===== config.mk =====
export PLATFORM = asap7
export DESIGN_NAME = cke_sched_flat
export DESIGN_NICKNAME = d
export VERILOG_FILES = /design/src/rtl/cke_sched_if.sv /design/src/rtl/cke_sched.sv /design/src/flat_wrapper.sv
export SDC_FILE = /design/constraint.sdc
export NUM_CORES = 1
export LEC_CHECK = 0
export BUFFER_PORTS_ARGS = -buffer_cell BUFx2_ASAP7_75t_R
export CAP_MARGIN = 5
export CORE_MARGIN = 1.2
export CORE_UTILIZATION = 65
export CORNER = BC
export CTS_CLUSTER_DIAMETER = 30
export DETAILED_ROUTE_END_ITERATION = 6
export PLACE_DENSITY = 0.85
export SLEW_MARGIN = 20
export SYNTH_ARGS = -nofsm -noshare
export SYNTH_HDL_FRONTEND = slang
export SYNTH_SLANG_ARGS = --single-unit

===== constraint.sdc =====
# times in ps, capacitances in fF
create_clock -name clk -period 1100 [get_ports clk]
set_clock_uncertainty 10 [all_clocks]
set_input_delay 110 -clock clk [delete_from_list [all_inputs] [get_ports clk]]
set_output_delay 110 -clock clk [all_outputs]
set_load 1 [all_outputs]

===== src/rtl/cke_sched_if.sv =====
// Configuration and enable-pulse bundle for the shared
// clock-enable scheduler.
interface cke_sched_if #(
  parameter int N_CH = 4,
  parameter int CW   = 16
);
  localparam int CHW = (N_CH > 1) ? $clog2(N_CH) : 1;

  logic            cfg_valid;
  logic            cfg_ready;
  logic [CHW-1:0]  cfg_ch;
  logic [CW-1:0]   cfg_period;
  logic            cfg_en;
  logic            sync;
  logic [N_CH-1:0] cke;
  logic [N_CH-1:0] active;

  modport master (
    output cfg_valid, cfg_ch, cfg_period,
    output cfg_en, sync,
    input  cfg_ready, cke, active
  );

  modport slave (
    input  cfg_valid, cfg_ch, cfg_period,
    input  cfg_en, sync,
    output cfg_ready, cke, active
  );
endinterface


===== src/rtl/cke_sched.sv =====
// Multi-channel clock-enable scheduler on one prescaled
// timebase, retuned through a single-slot config handshake.
module cke_sched #(
  parameter int N_CH     = 4,
  parameter int CW       = 16,
  parameter int PRESCALE = 50
) (
  input logic        clk,
  input logic        rst,
  cke_sched_if.slave bus
);
  localparam int CHW = (N_CH > 1) ? $clog2(N_CH) : 1;
  localparam int PW  = $clog2(PRESCALE);

  typedef enum logic {
    S_EMPTY,
    S_FULL
  } slot_e;

  slot_e           slot_q;
  logic [PW-1:0]   pcnt_q;
  logic [CHW-1:0]  sch_q;
  logic [CW-1:0]   sper_q;
  logic            sen_q;

  logic [CW-1:0]   per_q  [N_CH];
  logic [CW-1:0]   ccnt_q [N_CH];
  logic [N_CH-1:0] en_q;
  logic [N_CH-1:0] cke_q;
  logic [N_CH-1:0] act;

  logic tick;
  logic apply;
  logic hs;

  assign tick  = (pcnt_q == PW'(PRESCALE - 1));
  assign apply = (slot_q == S_FULL) && tick && !bus.sync;
  assign hs    = bus.cfg_valid && bus.cfg_ready;

  assign bus.cfg_ready = (slot_q == S_EMPTY) && !rst;
  assign bus.cke       = cke_q;
  assign bus.active    = act;

  always_comb begin
    act = '0;
    for (int i = 0; i < N_CH; i++) begin
      act[i] = en_q[i] && (per_q[i] != '0);
    end
  end

  always_ff @(posedge clk or posedge rst) begin
    if (rst) begin
      slot_q <= S_EMPTY;
      pcnt_q <= '0;
      sch_q  <= '0;
      sper_q <= '0;
      sen_q  <= 1'b0;
    end else begin
      if (bus.sync || tick) begin
        pcnt_q <= '0;
      end else begin
        pcnt_q <= pcnt_q + PW'(1);
      end
      unique case (slot_q)
        S_EMPTY: begin
          if (hs) begin
            slot_q <= S_FULL;
            sch_q  <= bus.cfg_ch;
            sper_q <= bus.cfg_period;
            sen_q  <= bus.cfg_en;
          end
        end
        S_FULL: begin
          if (apply) slot_q <= S_EMPTY;
        end
        default: slot_q <= S_EMPTY;
      endcase
    end
  end

  // Apply beats counting on its channel; sync beats both.
  always_ff @(posedge clk or posedge rst) begin
    if (rst) begin
      en_q  <= '0;
      cke_q <= '0;
      for (int i = 0; i < N_CH; i++) begin
        per_q[i]  <= '0;
        ccnt_q[i] <= '0;
      end
    end else begin
      for (int i = 0; i < N_CH; i++) begin
        cke_q[i] <= 1'b0;
        if (bus.sync) begin
          ccnt_q[i] <= '0;
        end else if (apply && int'(sch_q) == i) begin
          per_q[i]  <= sper_q;
          en_q[i]   <= sen_q;
          ccnt_q[i] <= '0;
        end else if (tick && act[i]) begin
          if (ccnt_q[i] == per_q[i] - CW'(1)) begin
            ccnt_q[i] <= '0;
            cke_q[i]  <= 1'b1;
          end else begin
            ccnt_q[i] <= ccnt_q[i] + CW'(1);
          end
        end
      end
    end
  end
endmodule


===== src/flat_wrapper.sv =====
// flat-port wrapper written by rule: the top's interface ports become plain ports
module cke_sched_flat 
#(
  parameter int N_CH     = 4,
  parameter int CW       = 16,
  parameter int PRESCALE = 50
)
  (clk, rst, bus_cfg_valid, bus_cfg_ch, bus_cfg_period, bus_cfg_en, bus_sync, bus_cfg_ready, bus_cke, bus_active);
  cke_sched_if #(.N_CH(N_CH), .CW(CW)) bus_i ();
  input logic clk;
  input logic rst;
  input wire logic [$bits(bus_i.cfg_valid)-1:0] bus_cfg_valid;
  input wire logic [$bits(bus_i.cfg_ch)-1:0] bus_cfg_ch;
  input wire logic [$bits(bus_i.cfg_period)-1:0] bus_cfg_period;
  input wire logic [$bits(bus_i.cfg_en)-1:0] bus_cfg_en;
  input wire logic [$bits(bus_i.sync)-1:0] bus_sync;
  output wire logic [$bits(bus_i.cfg_ready)-1:0] bus_cfg_ready;
  output wire logic [$bits(bus_i.cke)-1:0] bus_cke;
  output wire logic [$bits(bus_i.active)-1:0] bus_active;
  assign bus_i.cfg_valid = bus_cfg_valid;
  assign bus_i.cfg_ch = bus_cfg_ch;
  assign bus_i.cfg_period = bus_cfg_period;
  assign bus_i.cfg_en = bus_cfg_en;
  assign bus_i.sync = bus_sync;
  assign bus_cfg_ready = bus_i.cfg_ready;
  assign bus_cke = bus_i.cke;
  assign bus_active = bus_i.active;
  cke_sched #(.N_CH(N_CH), .CW(CW), .PRESCALE(PRESCALE)) u_core (.clk(clk), .rst(rst), .bus(bus_i));
endmodule

==> results of run 1 <==
logic make-up (layout without fill, tap and decap cells):
logic type / after synthesis / after routing / synth area share (%)
compound gates: 270 / 270 / 19.7
simple gates: 428 / 428 / 26.6
other cells: 1 / 162 / 0.0282
buf+inv: 162 / 157 / 6.07
xor+xnor: 76 / 76 / 7.85
fa+ha+maj: 2 / 2 / 0.169
flops: 162 / 162 / 39.6
state kept, by name, summed over array words and instances, names as in the netlist:
signal,count
u_core.pcnt_q,6
u_core.ccnt_q,64
u_core.en_q,4
u_core.sch_q,2
u_core.per_q,64
u_core.bus.cke,4
u_core.slot_q,1
u_core.sen_q,1
u_core.sper_q,16
worst max-delay path, cell delays in order (launching register included):
cell and delay, ps:
DFFASRHQNx1 51, AND4x1 63, AND4x2 48, AND4x1 24, AO21x1 20, INVx1 12, BUFx2 16
routing by layer:
metal  global-route usage [%]  share of wire, %
M6                          0                 0
M3                       21.5                50
M7                          0                 0
M2                       26.3                37
M4                       3.22                11
M5                       1.93               1.5
per-stage QoR:
stage	util, %	cell area [µm²]
final	72.2	168
after floorplan	-	162
after detailed placement	69.9	163
after global placement	69.9	163
after global routing	72.2	168
after CTS	72.2	168
path summary, 6_finish.rpt:
| kind | startpoint | end | slack, ps | cells after the start |
|---|---|---|---|---|
| min in group asynchronous | rst | u_core.bus.cke[1] | 52 | 2 |
| max in group asynchronous | rst | u_core.ccnt_q[13] | 882 | 3 |
| setup / recovery | u_core.per_q[17] | bus_active[2] | 675 | 6 |
| hold reg to reg | u_core.ccnt_q[53] | u_core.ccnt_q[53] | 34 | 1 |
| setup reg to reg | u_core.pcnt_q[0] | u_core.ccnt_q[5] | 702 | 8 |
| hold / removal | u_core.ccnt_q[53] | u_core.ccnt_q[53] | 34 | 1 |
placed cells by master, fill, tap and decap left out, types with 32 or more instances in the layout:
cell type | synthesis | routed
DFFASRHQNx1 | 162 | 162
TIEHIx1 | 1 | 162
INVx1 | 93 | 92
AND2x2 | 79 | 79
NAND2x1 | 78 | 78
AO21x1 | 66 | 66
AOI21x1 | 64 | 64
AND3x1 | 53 | 53
XNOR2x2 | 49 | 49
OA21x2 | 46 | 46
OR3x1 | 45 | 45
NOR2x1 | 44 | 44
OAI21x1 | 32 | 32
BUFx2 | 55 | 32
report_power, final:
part | total (W) | internal [W] | switching, W
sequential | 0.000152 | 0.000152 | 0.000000500
clock | 0.000201 | 0.000105 | 0.0000961
combinational | 0.0000166 | 0.00000358 | 0.0000129
cell type report:
cell class	count	area [µm²]	share of cell area, %
clock buffers	20	3.85	2.29
clock inverters	12	1.59	0.946
inverters	93	4.10	2.44
multi-input cells	776	84.3	50.2
flip-flops and latches	162	61.4	36.5
well taps	112	3.27	1.94
tie cells	162	7.09	4.22
repair buffers	32	2.41	1.43
==> impl_metrics.py, run 1 <==
metrics = {
    "status": {
        "status": "finished clean",
    },
    "route": {
        "route.detailed.drc": 0,
        "wl_m2_um": 1040,
        "ant_nets": 0,
        "m4WireLength_um": 311,
        "wl_m3_um": 1410,
        "drtIter0Drc": 394,
        "wl_per_cell_um": 2.05,
        "via_per_inst": 7.70,
        "vias": 10500,
        "drt_wl_total_um": 2800,
        "first_pass_iters": 5,
    },
    "critical_path": {
        "worstPathMaxFanout": 14,
        "crit_type": "reg -> out",
        "end_kind": "output port",
        "worstPathRequired_ps": 980,
        "cp_data_arrival_time_ps": 305,
        "worstSetupStartpointType": "flip-flop",
    },
    "global_routing": {
        "grt.overflow.total": 0,
        "grt_pass1_wl_um": 4600,
        "grt_max_degree": 131,
        "grtUsageTotal_pct": 10.8,
        "grt_pass1_vias": 9496,
    },
    "sta": {
        "rsz0062_at_grt": "no",
        "min_period_ps": 425,
        "period_share_pct": 38.6,
        "setup_viol": 0,
        "final.setup.tns_ps": 0,
        "drv_slew": 0,
        "worst_slack_ps": 675,
        "slew-limit-headroom_pct": 16.4,
        "timing.hold.ws_ps": 34.1,
        "hold_viol": 0,
        "worstMarginPinSlew_ps": 268,
        "fmax_mhz": 2350,
    },
    "clock_tree": {
        "cts_hold_buffers": 0,
        "cts_setup_buffers": 0,
        "clock-root-buffer": "BUFx4",
        "cts.clk_slew.worst_paths_ps": 14,
        "cts_inserted_buffers": 17,
        "cts_buffer_depth": 2,
        "cts_tree": "done",
        "worstSkewPairLatency_ps": 67,
        "ctsResizeCount": 0,
        "cts_sinks": 162,
        "htree_num_levels": 4,
    },
    "synth": {
        "syn_inst": 1101,
        "ys_top_cells_by_area": "DFFASRHQNx1, XNOR2x2, AOI21x1",
        "synthArstFlopShare_pct": 100,
        "synthTopCellsByCount": "DFFASRHQNx1, INVx1, AND2x2, NAND2x1, AO21x1",
        "ys_seq_elements": 162,
        "synth_seq_area_share_pct": 39.6,
        "ys.flop_type": "DFFASRHQNx1",
        "post-synth-top-area-cell": "DFFASRHQNx1",
        "synth_top_cell_area_share_pct": 39.6,
        "yosysWarningCount": 1,
        "syn_area_per_cell_um2": 0.141,
        "yosysUniqueCellTypes": 43,
        "synth_most_common_cell": "DFFASRHQNx1",
        "netlist_area_um2": 155,
    },
    "layout": {
        "syn_to_final_growth_pct": 8.27,
        "drive_gt1_share_pct": 26.4,
        "insertedDiodeCount": 0,
        "nets": 1267,
        "stdcell_count": 1369,
        "fill_cells": 1177,
    },
    "floorplan": {
        "die_area_um2": 319,
        "die_x_um": 17.9,
        "ios": 32,
        "core_um2": 233,
        "rows": 56,
        "start_util_pct": 66.7,
        "die_h_um": 17.9,
    },
    "power": {
        "p_leak_nw": 93.8,
        "power_density_nw_per_um2": 2200,
        "power_w": 0.000370,
        "vdd_ir_drop_max_mv": 1.32,
    },
    "hold_path": {
        "hold_path_class": "reg -> reg",
    },
    "place": {
        "placed_cells": 1337,
        "portBuffers": 31,
        "gp_congestion": 0.572,
        "post-place-ws_ps": 661,
        "hpwlAfterDp_um": 1980,
    },
    "run": {
        "maxCapViolations": 0,
    },
}
No activity file was read; power rests on OpenSTA's default activity.
==> inputs of run 2 (changes only) <==
CORE_UTILIZATION = 57   (was 65)
PLACE_DENSITY = 0.79   (was 0.85)
clock period = 370 ps   (was 1100 ps; I/O delays follow)
==> impl_metrics.py, run 2 (synthesis gave the netlist of run 1 again) <==
metrics = {
    "status": {
        "status": "finished clean",
    },
    "route": {
        "ant_nets": 0,
        "vias": 10800,
        "drt_wl_total_um": 2880,
        "via_per_inst": 7.49,
        "drtIter0Drc": 249,
        "first_pass_iters": 4,
        "wl_per_cell_um": 1.99,
        "route.detailed.drc": 0,
    },
    "sta": {
        "fmax_mhz": 2960,
        "worstMarginPinSlew_ps": 185,
        "slew-limit-headroom_pct": 42.0,
        "min_period_ps": 338,
        "setup_viol": 0,
        "rsz0062_at_grt": "no",
        "drv_slew": 0,
        "period_share_pct": 91.5,
        "final.setup.tns_ps": 0,
        "hold_viol": 0,
    },
    "clock_tree": {
        "worstSkewPairLatency_ps": 65,
        "htree_num_levels": 4,
        "cts.clk_slew.worst_paths_ps": 18,
        "cts_buffer_depth": 2,
        "clock-root-buffer": "BUFx4",
        "cts_sinks": 162,
        "cts_tree": "done",
        "cts_inserted_buffers": 17,
    },
    "global_routing": {
        "grt_pass1_vias": 9629,
        "grt_max_degree": 128,
        "grt.overflow.total": 0,
        "grtUsageTotal_pct": 9.65,
        "grt_pass1_wl_um": 4660,
    },
    "power": {
        "p_sw_w": 0.000329,
        "swShare_pct": 29.9,
        "intPower_w": 0.000770,
        "power_w": 0.00110,
        "power_frac_comb_pct": 5.5,
        "p_leak_nw": 98.6,
        "p_seq_share_pct": 41.2,
        "clockPowerShare_pct": 53.4,
        "power_density_nw_per_um2": 6330,
        "vdd_ir_drop_max_mv": 5.37,
    },
    "layout": {
        "nets": 1338,
        "fill_cells": 1327,
        "insertedDiodeCount": 0,
        "final_cell_mix": "DFFASRHQNx1, TIEHIx1, INVx1, BUFx2, AND2x2",
        "top_regs": "u_core.ccnt_q x64, u_core.per_q x64, u_core.sper_q x16",
        "drive_gt1_share_pct": 30.3,
        "syn_to_final_growth_pct": 11.8,
    },
    "place": {
        "hpwlAfterDp_um": 2040,
        "portBuffers": 31,
        "gp_congestion": 0.600,
    },
    "floorplan": {
        "die_h_um": 18.9,
        "core_um2": 266,
        "ios": 32,
        "start_util_pct": 58.4,
        "rows": 60,
        "die_x_um": 18.9,
        "die_area_um2": 357,
    },
    "critical_path": {
        "cp_data_arrival_time_ps": 386,
        "r2r-start": "u_core.per_q[18]",
        "worstPathMaxFanout": 28,
        "crit_type": "reg -> reg",
        "worstSetupStartpointType": "flip-flop",
        "cp-startpoint": "u_core.per_q[18]",
        "rr_worst_depth": 8,
        "end_kind": "flip-flop",
        "worstPathRequired_ps": 418,
    },
    "run": {
        "maxCapViolations": 0,
    },
    "hold_path": {
        "hold_path_class": "in -> async",
    },
}
run 2: cell count changes in the layout (fill, tap and decap cells not counted):
cell    previous run  this run
BUFx2             32        92
BUFx3              0        10
BUFx6f             1         2
BUFx8              1         0
INVx3              3         5
INVx5              5         4
run 2: final cells by class:
cell class	count	area, µm²	area share [%]
tap	120	3.50	2.02
multi-input combinational	776	84.3	48.6
inverter	93	4.10	2.36
clock inverter	13	1.63	0.941
timing repair buffer	103	7.80	4.50
tie	162	7.09	4.08
clock buffer	19	3.67	2.12
sequential	162	61.4	35.4
run 2: repair_timing:
item	in CTS	in global routing
setup endpoints to repair	0	0
resized for setup	0	0
hold buffers	57	3
setup buffers	0	0
hold endpoints to repair	59	3
run 2: final timing paths:
path	end	slack (ps)
setup / recovery	u_core.ccnt_q[31]	32
hold / removal	u_core.ccnt_q[43]	3
setup reg to reg	u_core.ccnt_q[31]	32
hold reg to reg	u_core.ccnt_q[53]	33
max in group asynchronous	u_core.ccnt_q[26]	222
min in group clk	u_core.sch_q[0]	4
run 2: routing by layer:
| layer | global-route usage [%] | up-vias | routed length (µm) |
|---|---|---|---|
| M1 | - | 4090 | - |
| M2 | 23.6 | 6091 | 1100 |
| M3 | 19.9 | 633 | 1480 |
| M4 | 1.96 | 33 | 264 |
| M5 | 1.70 | 0 | 35 |
| M6 | 0 | 0 | 0 |
| M7 | 0 | - | 0 |
run 2: power groups by stage:
stage	clock network, W	logic (W)	registers, W
after floorplan	0	0.0000392	0.000465
final	0.000586	0.0000604	0.000452
after detailed placement	0	0.0000495	0.000464
after CTS	0.000590	0.0000588	0.000453
after global placement	0	0.0000491	0.000464
after global routing	0.000611	0.0000645	0.000452
run 2: worst max-delay path, cell delays in order (launching register included):
cell and delay [ps]:
DFFASRHQNx1 52, AND4x1 50, AND4x2 44, XNOR2x2 24, OA31x2 21, AND5x2 31
NOR2x2 27, OA211x2 41, AO221x2 25
run 2: through the flow:
stage	cell area, µm²	cells	utilization, %	hold slack [ps]	setup WS (ps)
2_1_floorplan	162	1262	-	30.6	61.4
3_3_place_gp	164	1356	61.6	31.8	44.0
3_5_place_dp	164	1356	61.6	32.8	40.2
4_1_cts	173	1445	65.2	0.157	34.8
5_1_grt	174	1448	65.3	0.859	25.6
6_report	174	1448	65.3	3.46	31.6
==> inputs of run 3 (changes only) <==
CELL_PAD_IN_SITES_DETAIL_PLACEMENT = 1   (was default)
CELL_PAD_IN_SITES_GLOBAL_PLACEMENT = 2   (was default)
CORE_UTILIZATION = 39   (was 57)
PLACE_DENSITY = default   (was 0.79)
PLACE_DENSITY_LB_ADDON = 0.1   (was default)
==> impl_metrics.py, run 3 (synthesis gave the netlist of run 1 again) <==
metrics = {
    "status": {
        "status": "finished clean",
    },
    "route": {
        "via_per_inst": 7.24,
        "wl_m3_um": 1690,
        "drt_wl_total_um": 3340,
        "wl_m2_um": 1460,
        "first_pass_iters": 4,
        "m4WireLength_um": 119,
        "ant_nets": 0,
        "wl_per_cell_um": 2.25,
        "vias": 10700,
        "drtIter0Drc": 284,
        "route.detailed.drc": 0,
    },
    "clock_tree": {
        "clock-root-buffer": "BUFx4",
        "cts_inserted_buffers": 17,
        "cts_tree": "done",
        "cts.clk_slew.worst_paths_ps": 12,
        "cts_sinks": 162,
        "worstSkewPairLatency_ps": 68,
        "htree_num_levels": 4,
        "ctsResizeCount": 0,
        "cts_buffer_depth": 2,
    },
    "global_routing": {
        "grt_pass1_wl_um": 5240,
        "grt_pass1_vias": 9941,
        "grt_max_degree": 133,
        "grt.overflow.total": 0,
        "grtUsageTotal_pct": 8.22,
    },
    "floorplan": {
        "die_area_um2": 499,
        "die_h_um": 22.3,
        "core_um2": 392,
        "die_x_um": 22.3,
        "rows": 73,
        "ios": 32,
        "start_util_pct": 39.6,
    },
    "layout": {
        "syn_to_final_growth_pct": 12.8,
        "final_cell_mix": "DFFASRHQNx1, TIEHIx1, BUFx2, INVx1, AND2x2",
        "register_area_um2": 61.4,
        "fill_cells": 2511,
        "nets": 1345,
        "post-route-util_pct": 44.7,
        "multi_input_area_um2": 84.3,
        "insertedDiodeCount": 0,
        "top_regs": "u_core.ccnt_q x64, u_core.per_q x64, u_core.sper_q x16",
        "drive_gt1_share_pct": 30.7,
    },
    "critical_path": {
        "worstPathMaxFanout": 28,
        "end_kind": "flip-flop",
        "crit_type": "reg -> reg",
        "cp_data_arrival_time_ps": 385,
        "worstSetupStartpointType": "flip-flop",
        "worstPathRequired_ps": 419,
    },
    "sta": {
        "drv_slew": 0,
        "hold_viol": 0,
        "setup_viol": 0,
        "fmax_mhz": 2980,
        "final.setup.tns_ps": 0,
        "rsz0062_at_grt": "no",
        "min_period_ps": 336,
        "worstMarginPinSlew_ps": 198,
        "slew-limit-headroom_pct": 38.1,
        "period_share_pct": 90.8,
    },
    "power": {
        "p_leak_nw": 100,
        "power_w": 0.00116,
        "vdd_ir_drop_max_mv": 2.62,
        "power_density_nw_per_um2": 6630,
    },
    "run": {
        "maxCapViolations": 0,
    },
    "hold_path": {
        "hold_path_class": "in -> async",
    },
    "place": {
        "portBuffers": 31,
        "gp_congestion": 0.553,
        "hpwlAfterDp_um": 2370,
    },
}
[run 3: cell types whose count changed in the layout (fill, tap and decap cells not counted)]
cell / delta
BUFx12: +3
BUFx2: +5
BUFx3: +4
BUFx8: +3
CKINVDCx5p33: -1
CKINVDCx6p67: -1
INVx3: -3
INVx5: -3
[run 3: layout make-up]
type | instances | area share (%)
Timing Repair Buffer | 110 | 4.78
Clock buffer | 27 | 2.88
Tie cell | 162 | 4.05
Clock inverter | 5 | 0.250
Sequential cell | 162 | 35.1
Multi-Input combinational cell | 776 | 48.2
Tap cell | 146 | 2.43
Inverter | 93 | 2.34
[run 3: power by group]
part           internal [W]  switching [W]   total, W
clock network      0.000383       0.000262   0.000646
logic             0.0000191      0.0000423  0.0000615
registers          0.000452     0.00000148   0.000453
[run 3: critical path, cell delays in order (launching register included)]
cell and delay, ps:
DFFASRHQNx1 50, AND4x1 50, AND4x2 44, XNOR2x2 24, OA31x2 21, AND5x2 31
NOR2x2 27, OA211x2 42, AO221x1 22
[run 3: stage by stage]
step,instance area (µm²),worst slack (ps),hold WS [ps],std cells
after floorplan,162,61.4,30.6,1262
after global placement,165,41.1,32.6,1386
after detailed placement,165,37.2,33.3,1386
after CTS,175,33.7,1.66,1481
after global routing,175,25.1,1.27,1481
final,175,34.2,5.96,1481
[run 3: worst paths after layout]
| path | start | to | slack [ps] | cells past startpoint |
|---|---|---|---|---|
| setup / recovery | u_core.per_q[18] | u_core.ccnt_q[23] | 34 | 8 |
| hold / removal | rst | u_core.ccnt_q[62] | 6 | 5 |
| setup reg to reg | u_core.per_q[18] | u_core.ccnt_q[23] | 34 | 8 |
| hold reg to reg | u_core.ccnt_q[53] | u_core.ccnt_q[53] | 34 | 1 |
| max in group asynchronous | rst | u_core.ccnt_q[1] | 236 | 6 |
| min in group clk | bus_sync | u_core.pcnt_q[0] | 7 | 4 |
[run 3: what timing repair did]
item	CTS	global route
hold buffers	63	0
hold endpoints to repair	55	0
setup buffers	0	0
[run 3: routing by layer]
metal	global-route usage, %	up-vias	part of all wire [%]
M7	0	-	0
M4	1.71	47	3.6
M3	16.5	256	51
M2	19.6	6314	44
M5	2.36	0	2.0
M1	-	4104	-
M6	0	0	0
